`config.mk`:
```
export PLATFORM = ihp-sg13g2
export DESIGN_NAME = gray_counter_n
export DESIGN_NICKNAME = d
export VERILOG_FILES = /design/src/rtl/gray_pkg.sv /design/src/rtl/gray2bin_comb.sv /design/src/rtl/gray_counter_n.sv
export SDC_FILE = /design/constraint.sdc
export NUM_CORES = 1
export LEC_CHECK = 0
export ABC_AREA = 0
export BUFFER_PORTS_ARGS = -buffer_cell sg13g2_buf_2
export CAP_MARGIN = 25
export CORE_AREA = 18 18 81 84
export DETAILED_ROUTE_END_ITERATION = 6
export DIE_AREA = 0 0 99 102
export GPL_ROUTABILITY_DRIVEN = 0
export PLACE_DENSITY_LB_ADDON = 0.08
export SYNTH_ARGS = -nofsm -noshare
export SYNTH_HDL_FRONTEND = slang
export SYNTH_HIERARCHICAL = 1
export SYNTH_SLANG_ARGS = --single-unit
export TNS_END_PERCENT = 5
```
`constraint.sdc`:
```
create_clock -name Clk -period 2.1 [get_ports Clk]
set_input_delay 0.525 -clock Clk [delete_from_list [all_inputs] [get_ports Clk]]
set_output_delay 0.525 -clock Clk [all_outputs]
set_load 0.02 [all_outputs]
```
`src/rtl/gray_pkg.sv`:
```
// Shared constants and Gray/binary conversion helpers for the Gray counter family.
package gray_pkg;

  // Widest counter supported; helpers work on this width and callers truncate.
  localparam int MAX_W = 16;

  // Overflow behaviour selectors.
  localparam int OVF_STICKY_MODE = 1;
  localparam int OVF_PULSE_MODE  = 0;

  // Binary to Gray: each Gray bit is the XOR of adjacent binary bits.
  function automatic logic [MAX_W-1:0] bin2gray(input logic [MAX_W-1:0] b);
    return b ^ (b >> 1'b1);
  endfunction

  // Gray to binary: prefix XOR running down from the MSB. Zero-extended
  // upper bits leave the result unchanged, so narrower values decode correctly.
  function automatic logic [MAX_W-1:0] gray2bin(input logic [MAX_W-1:0] g);
    logic [MAX_W-1:0] b;
    b[MAX_W-1] = g[MAX_W-1];
    for (int i = MAX_W - 2; i >= 0; i--) begin
      b[i] = b[i+1] ^ g[i];
    end
    return b;
  endfunction

endpackage

```
`src/rtl/gray2bin_comb.sv`:
```
// Purely combinational Gray-to-binary decoder, reusable by pointer synchronisers.
module gray2bin_comb
  import gray_pkg::*;
#(
  parameter int WIDTH = 3
) (
  input  logic [WIDTH-1:0] gray_i,
  output logic [WIDTH-1:0] bin_o
);

  // Decode through the shared helper and keep the low WIDTH bits.
  always_comb begin
    bin_o = WIDTH'(gray2bin(MAX_W'(gray_i)));
  end

endmodule

```
`src/rtl/gray_counter_n.sv`:
```
// Parametrised up/down Gray-code counter with synchronous load, binary shadow
// output, a one-cycle wrap pulse and a sticky or pulsed overflow flag.
module gray_counter_n
  import gray_pkg::*;
#(
  parameter int WIDTH      = 3,
  parameter int OVF_STICKY = 1
) (
  input  logic             Clk,
  input  logic             Reset,
  input  logic             En,
  input  logic             Up,
  input  logic             Load,
  input  logic [WIDTH-1:0] Load_val,
  input  logic             Clr_ovf,
  output logic [WIDTH-1:0] Output,
  output logic [WIDTH-1:0] Bin_out,
  output logic             Overflow,
  output logic             Wrap
);

  localparam logic [WIDTH-1:0] BIN_ZERO = {WIDTH{1'b0}};
  localparam logic [WIDTH-1:0] BIN_MAX  = {WIDTH{1'b1}};
  localparam logic [WIDTH-1:0] BIN_ONE  = WIDTH'(1);

  logic [WIDTH-1:0] bin_q, bin_d;
  logic [WIDTH-1:0] gray_q, gray_d;
  logic             wrap_q, wrap_d;
  logic             ovf_q, ovf_d;
  logic [WIDTH-1:0] load_bin_s;

  gray2bin_comb #(
    .WIDTH (WIDTH)
  ) u_load_dec (
    .gray_i (Load_val),
    .bin_o  (load_bin_s)
  );

  // Next binary count: load beats a step, a step beats hold; flag wrap events.
  always_comb begin
    bin_d  = bin_q;
    wrap_d = 1'b0;
    if (Load) begin
      bin_d  = load_bin_s;
      wrap_d = 1'b0;
    end else if (En) begin
      if (Up) begin
        bin_d  = bin_q + BIN_ONE;
        wrap_d = (bin_q == BIN_MAX);
      end else begin
        bin_d  = bin_q - BIN_ONE;
        wrap_d = (bin_q == BIN_ZERO);
      end
    end else begin
      bin_d  = bin_q;
      wrap_d = 1'b0;
    end
  end

  // Gray image of the next count, registered alongside the binary value.
  always_comb begin
    gray_d = WIDTH'(bin2gray(MAX_W'(bin_d)));
  end

  // Overflow: sticky with set-over-clear, or a copy of the wrap event.
  always_comb begin
    ovf_d = ovf_q;
    if (OVF_STICKY == OVF_STICKY_MODE) begin
      if (wrap_d) begin
        ovf_d = 1'b1;
      end else if (Clr_ovf) begin
        ovf_d = 1'b0;
      end else begin
        ovf_d = ovf_q;
      end
    end else begin
      ovf_d = wrap_d;
    end
  end

  // State and output registers; reset clears everything including pending flags.
  always_ff @(posedge Clk or negedge Reset) begin
    if (!Reset) begin
      bin_q  <= BIN_ZERO;
      gray_q <= BIN_ZERO;
      wrap_q <= 1'b0;
      ovf_q  <= 1'b0;
    end else begin
      bin_q  <= bin_d;
      gray_q <= gray_d;
      wrap_q <= wrap_d;
      ovf_q  <= ovf_d;
    end
  end

  assign Output   = gray_q;
  assign Bin_out  = bin_q;
  assign Overflow = ovf_q;
  assign Wrap     = wrap_q;

endmodule

```
# After elaboration in Yosys (flattened, before gate mapping)

Cells that the tools add are included.

Add/sub/neg operators: 2
Equality and inequality tests: 1
Bitwise gates (word level): 3
Reduce and logical (&&, ||, !) cells: 2
Mux-type cells: 8

Operators with widths:

| kind                | count |
|---|---|
| $mux 3              | 3 |
| $mux 1              | 5 |
| $add 3x1->3 const B | 1 |
| $eq 3x3->1 const B  | 1 |
| $logic_not 3->1     | 1 |
| $sub 3x1->3 const B | 1 |
| $xor 3x2->3         | 1 |
| $reduce_bool 2->1   | 1 |
| $xor 1x1->1         | 2 |

Word-level logic and storage cells: 20
Output and inout bits: 8
Bits of input ports: 9
Register bits after elaboration: 8

# Depth between registers and ports, before layout

Gate-level depths: netlist of run 1.

Word-level depth: 5
Gate-level depth with buffers: 5
Gate-level depth less buffers: 5

# Hierarchy

The synthesis of run 1 kept the hierarchy.

By module, submodules not included:

| module         | times used | cells an instance | area each (um^2) |
|---|---|---|---|
| gray_counter_n | 1          | 37                | 653.2 |
| gray2bin_comb  | 1          | 3                 | 36.3 |

# Worst setup path before layout of run 1

OpenSTA, ideal clock, no wires.

Path kind: input port to flip-flop
Start: in En
End: reg gray_q[1], in the netlist Output[1]
Path buffers: 0
Data arrival time: 982 ps
Stages on the path: 4
Slack: 986 ps
Data required time: 1968 ps
Cell sequence: nor2b_1 > a21o_1 > a221oi_1 > xnor2_1

Word-level cells in the longest chain between the ends: 3

RTL lines:

| element              | line                 | text |
|---|---|---|
| start, declared      | gray_counter_n.sv:11 | `input logic En,` |
| $mux 3               | gray_counter_n.sv:46 | `end else if (En) begin` |
| $mux 3               | gray_counter_n.sv:43 | `if (Load) begin` |
| $xor 3x2->3          | gray_pkg.sv:13       | `return b ^ (b >> 1'b1);` |
| named net gray_d[1]  | gray_counter_n.sv:27 | `logic [WIDTH-1:0] gray_q, gray_d;` |
| end signal, assigned | gray_counter_n.sv:90 | `gray_q <= gray_d;` |
| end, declared        | gray_counter_n.sv:27 |  |

The timed path passes the listed nets, and every way through them passes these cells.
A chain may end at the register's enable or synchronous reset.

# Worst setup path after layout of run 1

Start: in Load
End: reg gray_q[0], in the netlist Output[0]

Word-level cells in the longest chain between the ends: 2

RTL lines:

| element             | line                 | text |
|---|---|---|
| start, declared     | gray_counter_n.sv:13 | `input logic Load,` |
| $mux 3              | gray_counter_n.sv:43 |  |
| named net bin_d[1]  | gray_counter_n.sv:26 | `logic [WIDTH-1:0] bin_q, bin_d;` |
| $xor 3x2->3         | gray_pkg.sv:13       |  |
| named net gray_d[0] | gray_counter_n.sv:27 |  |

The timed path passes the listed nets, and every way through them passes these cells.

==> flow_summary_export.csv, run 1 <==
group,metric,value,unit
run_status,outcome,"finished, final reports clean",
worst_hold_path,hold_path.class,"reg -> reg",
routing,drc_errors,0,
timing,finalCritPeriodShare,0.546,
timing,fin_crit,1.15,ns
finish,fin_nets,69,
logic_synthesis,seq_area_frac_synth,0.497,
critical_path,cp.required,2.13,ns
power,peakVddDrop,0.000401,V
timing,finalMaxSlewViolations,0,
critical_path,reg2reg_to,"Output[0]$_DFF_PN0_",
global_route,grt_pass1_vias,376,
routing,viasPerCell,5.49,
cts,cts_sinks,7,
global_route,grt_max_degree,9,
finish,drive_above_1_share,0.339,
logic_synthesis,synth_area_leaders,"dfrbpq_1 50%, nand2b_1 6.6%, xnor2_1 6.3%, xor2_1 6.3%, a221oi_1 4.2%",
critical_path,path_cells,"buf_2 > buf_1 > nand2b_1 > a21o_1 > nand3_1 > xor2_1",
power,cellLeakagePower,198,nW
logic_synthesis,synth.top_cell.area_share,0.497,
cts,cts_root_buffer,"buf_2",
global_route,grt_util_metal4,0,
global_route,grt_use_total,0.0242,
cts,clk_latency,0.15,ns
cts,postCtsSetupBuffers,0,
timing,worstMarginPinSlew,0.191,ns
place,place.detailed.hpwl,1.25,mm
logic_synthesis,synth.distinct_cells,17,
finish,antennaDiodeCount,0,
routing,route.antenna.remaining_nets,0,
cts,cts-buffers-inserted,3,
worst_hold_path,hold_end,"Overflow$_DFFE_PN0P_",
die,die_h,102,um
die,n_tap_cell,0,
critical_path,regToRegSetupSlack,1.11,ns
timing,drv_fanout,0,
timing,relSlewSlack,0.924,
logic_synthesis,synth.cell_area,689,um^2
die,initial_core_util,0.172,
place,port_buffers,16,
routing,dr.pass1.iters,2,
critical_path,worst_path_max_delay_cell,"nand3_1",
global_route,top_usage_layer,"Metal2",
die,die_w,99,um
timing,fmax,873,MHz
die,fp-row-count,17,
cts,hold_buffers,0,
critical_path,ff2ff_path_depth,4,
cts,cts_htree_levels,1,
routing,dr_total_vias,324,
logic_synthesis,yosysMostFrequentCell,"dfrbpq_1",
global_route,gr-usage-metal3,0.0431,
global_route,grtUsagemetal2,0.0545,
routing,drtIter0Drc,20,
timing,fin_tns_setup,0,ns
logic_synthesis,ys_ff_latch,7,
worst_hold_path,holdPathStages,2,
routing,wl_per_cell,26.1,um
die,dieArea,10100,um^2
logic_synthesis,yosysWarnings,4,
routing,routed_wl,1.54,mm
cts,cts_tree,"built",
critical_path,path_class,"in -> reg",
critical_path,end_kind,"flip-flop",
critical_path,critPathArrivalTime,1.18,ns
critical_path,r2r-start,"Bin_out[0]$_DFF_PN0_",
flow_run,maxCapViolCount,0,
logic_synthesis,avgSynthCellArea,17.2,um^2
logic_synthesis,synth_top_area_cell,"dfrbpq_1",
critical_path,crit_path_max_fanout,5,
global_route,grt_overflow_total,0,
timing,hold_viol_final,0,
finish,finish.utilization,0.214,
finish,area_delta_synth_final,24.7,%
worst_hold_path,min_from,"Overflow$_DFFE_PN0P_",
logic_synthesis,synthesis.nets,49,
logic_synthesis,synthCells,40,
cts,cts_buffer_depth,2,
die,core,4010,um^2
timing,skew,0.00160,ns
timing,setup_viol,0,
critical_path,start_kind,"input pin",
critical_path,slowest_delay,0.16,ns
cts,ctsResizeCount,0,
die,io_pins,17,
power,power_density,426,nW/um^2
global_route,antenna_found_initial,0,
logic_synthesis,ys_dominant_reg_cell,"dfrbpq_1",
logic_synthesis,synthTopCellsByCount,"7 x dfrbpq_1, 5 x nand2b_1",
global_route,grt_first_pass_wirelength,2.54,mm
timing,rsz0062_at_grt,"false",
cts,clk_pin_slew,0.05,ns
finish,final.fill_count,297,
sequential cells by signal (all words and copies together), names as in the netlist:
signal,count
Bin_out,3
Output,2
Overflow,1
Wrap,1
kinds of logic (layout without fill, tap and decap cells):
family	count (synthesis)	count (layout)	share of synthesized area
AOI/OAI and AO/OA	6	6	0.105
buffers and inverters	3	22	0.0289
and+or+nand+nor	18	18	0.242
xor gates and xnor gates	6	6	0.126
DFF	7	7	0.497
worst max path at each step:
| stage | to | start | slack, ns | depth (start not counted) |
|---|---|---|---|---|
| floorplan | Output[1]$_DFF_PN0_ | En | 0.99 | 4 |
| global placement | Output[0]$_DFF_PN0_ | Load | 0.75 | 6 |
| detailed placement | Output[0]$_DFF_PN0_ | Load | 0.76 | 6 |
| CTS | Output[0]$_DFF_PN0_ | Load | 0.94 | 6 |
| global route | Output[0]$_DFF_PN0_ | Load | 0.89 | 6 |
| finish | Output[0]$_DFF_PN0_ | Load | 0.95 | 6 |
report_power, final:
part	total, mW	internal, mW	switching (mW)
registers	0.225	0.211	0.0140
logic	0.0801	0.0368	0.0433
clock network	0.0613	0.0296	0.0315
layout by cell type (no fill, tap or decap):
cell type and instances:
a221oi_1 2, inv_1 2, and2_1 2, nand3_1 3, or4_2 1, nor2b_1 1, a21oi_1 1, a21o_1 2
nor2_1 3, buf_1 1, o21ai_1 1, buf_2 19, nand2b_1 5, nand2_1 2, and4_1 1, dfrbpq_1 7
xor2_1 3, xnor2_1 3
per-layer routing:
| metal | vias up | wire length, um |
|---|---|---|
| Metal1 | 179 | - |
| Metal2 | 145 | 669 |
| Metal3 | 0 | 868 |
| Metal4 | 0 | 0 |
| Metal5 | - | 0 |
layout make-up:
cell class,count,area [um^2],area share
timing repair buffer,17,152,0.177
sequential,7,343,0.399
inverter,1,5.44,0.00633
multi-input combinational,30,327,0.380
clock buffer,3,27.2,0.0316
clock inverter,1,5.44,0.00633
through the flow:
stage	instance area (um^2)	worst slack, ns	std cells	hold slack [ns]	total power, mW
3_3_place_gp	827	0.746	55	0.316	0.311
6_report	860	0.954	59	0.314	0.366
5_1_grt	860	0.886	59	0.347	0.387
4_1_cts	860	0.941	59	0.324	0.371
2_1_floorplan	689	0.986	40	0.334	0.271
3_5_place_dp	827	0.755	55	0.310	0.310
worst max-delay path, delay by kind of cell:
| family | cells | cell delay (ns) |
|---|---|---|
| and+or+nand+nor | 2 | 0.25 |
| buffers and inverters | 2 | 0.20 |
| xor gates and xnor gates | 1 | 0.14 |
| AOI/OAI and AO/OA | 1 | 0.08 |
Power figures use the tool's default switching activity.
==> inputs of run 2 (changes only) <==
==> constraint.sdc (replaced) <==
create_clock -name Clk -period 1.01 [get_ports Clk]
set_input_delay 0.2525 -clock Clk [delete_from_list [all_inputs] [get_ports Clk]]
set_output_delay 0.2525 -clock Clk [all_outputs]
set_load 0.02 [all_outputs]
==> run 2 against run 1 <==
Critical path depth decreased by 1. Utilization up 1.4 points. First-iteration DRC count fell by 80%. Combinational power increased by 140%. Critical path type is now reg -> reg. Critical endpoint is now Output[1]$_DFF_PN0_. Largest cell class unchanged.
==> flow_summary_export.csv, run 2 (same netlist as run 1, synthesis figures left out) <==
group,metric,value,unit
run_status,outcome,"finished, final reports clean",
finish,largest_register_ffs,3,
critical_path,critPathArrivalTime,0.94,ns
finish,final.fill_count,308,
critical_path,path_cells,"buf_1 > and4_1 > a21o_1 > a221oi_1 > xnor2_1",
cts,cts_buffer_depth,2,
cts,cts_sinks,7,
place,port_buffers,16,
place,place_area,873,um^2
routing,route.antenna.remaining_nets,0,
routing,dr.pass1.iters,2,
global_route,grt_pass1_vias,396,
routing,drtIter0Drc,4,
routing,dr_total_vias,340,
power,pwr-share-clk,0.158,
critical_path,slowest_delay,0.21,ns
finish,area_delta_synth_final,32.9,%
timing,worstMarginPinSlew,0.196,ns
global_route,antenna_found_initial,0,
power,switchingPower,183,uW
cts,cts_htree_levels,1,
worst_hold_path,hold_path.class,"in -> reg",
finish,fin_area,916,um^2
finish,drive_above_1_share,0.369,
critical_path,cp.required,1.03,ns
timing,setup_ws,0.0817,ns
routing,drc_errors,0,
critical_path,start_kind,"flip-flop",
timing,hold_ws,0.296,ns
timing,hold_viol_final,0,
critical_path,path_class,"reg -> reg",
die,fp-row-count,17,
timing,relSlewSlack,0.922,
die,dieArea,10100,um^2
cts,cts-buffers-inserted,3,
routing,viasPerCell,5.23,
place,place.detailed.hpwl,1.22,mm
die,die_h,102,um
place,place_ws,-0.0268,ns
critical_path,crit_path_max_fanout,5,
timing,fin_crit,0.928,ns
finish,final_common_cell,"buf_2",
power,power,778,uW
die,n_tap_cell,0,
finish,antennaDiodeCount,0,
power,p_int,595,uW
timing,setup_viol,0,
timing,drv_fanout,0,
global_route,grt_use_total,0.0217,
critical_path,worst_path_max_delay_cell,"dfrbpq_2",
die,core,4010,um^2
critical_path,end_kind,"flip-flop",
global_route,grt_overflow_total,0,
cts,clk_pin_slew,0.04,ns
routing,routed_wl,1.50,mm
die,die_w,99,um
power,switching_share,0.235,
die,initial_core_util,0.172,
timing,skew,0.00113,ns
cts,cts_tree,"built",
timing,fin_tns_setup,0,ns
global_route,grt_first_pass_wirelength,2.27,mm
timing,fmax,1080,MHz
power,power_density,849,nW/um^2
finish,fin_nets,75,
power,power.share.combinational,0.242,
die,io_pins,17,
routing,wl_per_cell,23.0,um
timing,finalMaxSlewViolations,0,
power,peakVddDrop,0.00109,V
timing,rsz0062_at_grt,"false",
flow_run,maxCapViolCount,0,
power,seqPwrFrac,0.600,
cts,clk_latency,0.15,ns
global_route,grt_max_degree,8,
cts,cts_root_buffer,"buf_2",
power,cellLeakagePower,192,nW
timing,finalCritPeriodShare,0.919,
finish,final_cell_mix,"20 x buf_2, 5 x dfrbpq_1, 5 x nand2b_1, 5 x buf_1",
run 2: cell types whose count changed in the layout (fill, tap and decap cells not counted), sizes merged:
cell | before | now
buf | 20 | 26
run 2: metrics by stage:
stage | utilization | std cells
3_3_place_gp | 0.218 | 60
4_1_cts | 0.228 | 65
6_report | 0.229 | 65
3_5_place_dp | 0.218 | 60
2_1_floorplan | - | 40
5_1_grt | 0.229 | 65
run 2: worst max-delay path, delay by kind of cell, from the launching register on:
kind | cells | cell delay [ns]
xor+xnor | 1 | 0.13
buf+inv | 1 | 0.08
flops | 1 | 0.21
simple gates | 1 | 0.08
compound gates | 2 | 0.29
run 2: layout make-up:
cell class | count | area [um^2] | share of cell area
sequential | 7 | 347 | 0.378
timing repair buffer | 23 | 205 | 0.224
clock inverter | 1 | 5.44 | 0.00594
clock buffer | 3 | 27.2 | 0.0297
inverter | 1 | 5.44 | 0.00594
multi-input combinational | 30 | 327 | 0.356
run 2: timing repair:
item	4_1_cts	5_1_grt
pin swaps	1	1
gates resized for setup	0	2
setup buffers	1	0
endpoints found under the setup margin	1	3
endpoints found under the hold margin	0	0
hold buffers	0	0
run 2: worst paths after layout:
path,endpoint,cells past startpoint,slack (ns),from
worst max-delay path,Output[1]$_DFF_PN0_,5,0.08,Bin_out[0]$_DFF_PN0_
worst min-delay path,Overflow$_DFFE_PN0P_,3,0.30,Clr_ovf
worst max register to register,Output[1]$_DFF_PN0_,5,0.08,Bin_out[0]$_DFF_PN0_
worst min register to register,Overflow$_DFFE_PN0P_,2,0.30,Overflow$_DFFE_PN0P_
max in group asynchronous,Wrap$_DFF_PN0_,1,0.65,Reset
min in group asynchronous,Output[0]$_DFF_PN0_,1,0.34,Reset
run 2: routing by layer:
layer / wire length (um) / up-vias / GRT usage
Metal1: - / 190 / -
Metal2: 629 / 150 / 0.0433
Metal3: 866 / 0 / 0.0431
Metal4: 0 / 0 / 0
Metal5: 0 / - / 0
run 2: power groups by stage:
stage	registers (mW)	clock network (mW)	logic, mW
3_5_place_dp	0.468	0	0.191
4_1_cts	0.464	0.128	0.193
5_1_grt	0.473	0.141	0.210
6_report	0.467	0.123	0.189
2_1_floorplan	0.494	0	0.0689
3_3_place_gp	0.469	0	0.193
==> inputs of run 3 (changes only) <==
--- a/config.mk
+++ b/config.mk
@@ -13,6 +13,8 @@
 export DIE_AREA = 0 0 99 102
 export GPL_ROUTABILITY_DRIVEN = 0
 export PLACE_DENSITY_LB_ADDON = 0.08
+export RECOVER_POWER = 50
+export SETUP_SLACK_MARGIN = 0.1
 export SYNTH_ARGS = -nofsm -noshare
 export SYNTH_HDL_FRONTEND = slang
 export SYNTH_HIERARCHICAL = 1
==> run 3 against run 2 <==
Largest power group unchanged. Critical path type unchanged. Critical path depth down 1. Die area is the same. Clock power is essentially flat.
==> flow_summary_export.csv, run 3 (same netlist as run 1, synthesis figures left out) <==
group,metric,value,unit
run_status,outcome,"finished, final reports clean",
routing,wl_per_cell,23.5,um
global_route,grt_max_degree,9,
place,place.detailed.hpwl,1.23,mm
critical_path,worst_path_max_delay_cell,"or4_2",
critical_path,start_kind,"flip-flop",
die,fp-row-count,17,
critical_path,setup.worst_path.start,"Bin_out[0]$_DFF_PN0_",
finish,drive_above_1_share,0.273,
finish,antennaDiodeCount,0,
cts,cts_tree,"built",
timing,skew,0.000433,ns
timing,hold_ws,0.305,ns
flow_run,maxCapViolCount,0,
finish,final_common_cell,"buf_2",
finish,largest_register_ffs,3,
die,n_tap_cell,0,
place,place_area,858,um^2
finish,final_cell_mix,"14 x buf_2, 12 x buf_1, 5 x dfrbpq_1, 5 x nand2b_1",
critical_path,end_kind,"flip-flop",
critical_path,r2r-start,"Bin_out[0]$_DFF_PN0_",
cts,cts_sinks,7,
timing,fin_tns_setup,0,ns
routing,drtIter0Drc,16,
routing,drc_errors,0,
power,power,772,uW
routing,wl_metal4,0,um
worst_hold_path,min_from,"Clr_ovf",
global_route,grt_first_pass_wirelength,2.42,mm
critical_path,reg2reg_to,"Overflow$_DFFE_PN0P_",
timing,hold_viol_final,0,
routing,dr_total_vias,346,
global_route,antenna_found_initial,0,
timing,finalMaxSlewViolations,0,
worst_hold_path,hold_path.class,"in -> reg",
timing,fin_crit,0.861,ns
finish,area_delta_synth_final,32.4,%
cts,clk_latency,0.15,ns
critical_path,cp.required,1.05,ns
cts,cts_htree_levels,1,
global_route,grt_use_total,0.0229,
worst_hold_path,hold_end,"Overflow$_DFFE_PN0P_",
worst_hold_path,holdPathStages,3,
power,cellLeakagePower,194,nW
timing,fmax,1160,MHz
die,initial_core_util,0.172,
die,dieArea,10100,um^2
routing,route.antenna.remaining_nets,0,
power,power_density,846,nW/um^2
critical_path,critPathArrivalTime,0.90,ns
timing,setup_viol,0,
critical_path,ff2ff_path_depth,4,
cts,cts-buffers-inserted,3,
critical_path,path_cells,"buf_1 > or4_2 > a21oi_1 > nand2b_1",
cts,cts_buffer_depth,2,
finish,fin_nets,76,
critical_path,crit_path_max_fanout,7,
cts,clk_pin_slew,0.04,ns
cts,cts_root_buffer,"buf_2",
place,port_buffers,16,
timing,relSlewSlack,0.915,
finish,fin_area,913,um^2
die,die_w,99,um
critical_path,slowest_delay,0.24,ns
routing,wl_metal3,880,um
routing,routed_wl,1.55,mm
critical_path,path_class,"reg -> reg",
global_route,grt_overflow_total,0,
timing,drv_fanout,0,
power,peakVddDrop,0.000807,V
die,core,4010,um^2
timing,worstMarginPinSlew,0.214,ns
routing,top_layer,"Metal3",
finish,final.fill_count,301,
die,io_pins,17,
global_route,grt_pass1_vias,386,
routing,wl_metal2,671,um
critical_path,path_delay_family,"simple AND/OR/NAND/NOR gates",
critical_path,regToRegSetupSlack,0.15,ns
die,die_h,102,um
timing,finalCritPeriodShare,0.853,
timing,rsz0062_at_grt,"true",
critical_path,critPathBufInv,1,
routing,dr.pass1.iters,2,
routing,viasPerCell,5.24,
-- run 3: cell count changes in the layout (fill, tap and decap cells not counted), sizes merged --
| cell | change |
|---|---|
| buf | +1 |
-- run 3: per-stage QoR --
step                      cells  worst slack (ns)   util
after floorplan              40             0.144      -
after global placement       58            0.0179  0.214
after detailed placement     58            0.0203  0.214
after CTS                    62            0.0975  0.223
after global routing         66            0.0979  0.228
final                        66             0.149  0.228
-- run 3: power breakdown --
part           internal [mW]  switching (mW)
clock network         0.0615          0.0620
registers              0.442          0.0253
logic                 0.0852          0.0963
total                  0.588           0.184
-- run 3: timing repair --
action,4_1_cts,5_1_grt
pin swaps,0,4
setup buffers,0,4
endpoints found under the setup margin,2,2
gates cloned,0,0
endpoints found under the hold margin,0,0
hold buffers,0,0
gates resized for setup,1,0
-- run 3: how the worst max path moves through the flow --
stage | end | depth (start not counted)
final | Overflow$_DFFE_PN0P_ | 4
after global routing | Output[1]$_DFF_PN0_ | 4
after CTS | Output[0]$_DFF_PN0_ | 5
after detailed placement | Output[1]$_DFF_PN0_ | 6
after global placement | Output[0]$_DFF_PN0_ | 6
after floorplan | Output[1]$_DFF_PN0_ | 4
-- run 3: layout make-up --
| cell class | count | area (um^2) | share of cell area |
|---|---|---|---|
| timing repair buffer | 24 | 201 | 0.221 |
| inverter | 1 | 5.44 | 0.00596 |
| clock inverter | 1 | 5.44 | 0.00596 |
| sequential | 7 | 347 | 0.380 |
| multi-input combinational | 30 | 327 | 0.358 |
| clock buffer | 3 | 27.2 | 0.0298 |
-- run 3: routing by layer --
layer | GRT usage | up-vias
Metal4 | 0 | 0
Metal3 | 0.0446 | 0
Metal5 | 0 | -
Metal2 | 0.0470 | 153
Metal1 | - | 193
-- run 3: worst min-delay path, delay by kind of cell --
family / cells / cell delay, ns
buf+inv: 1 / 0.05
simple gates: 2 / 0.12
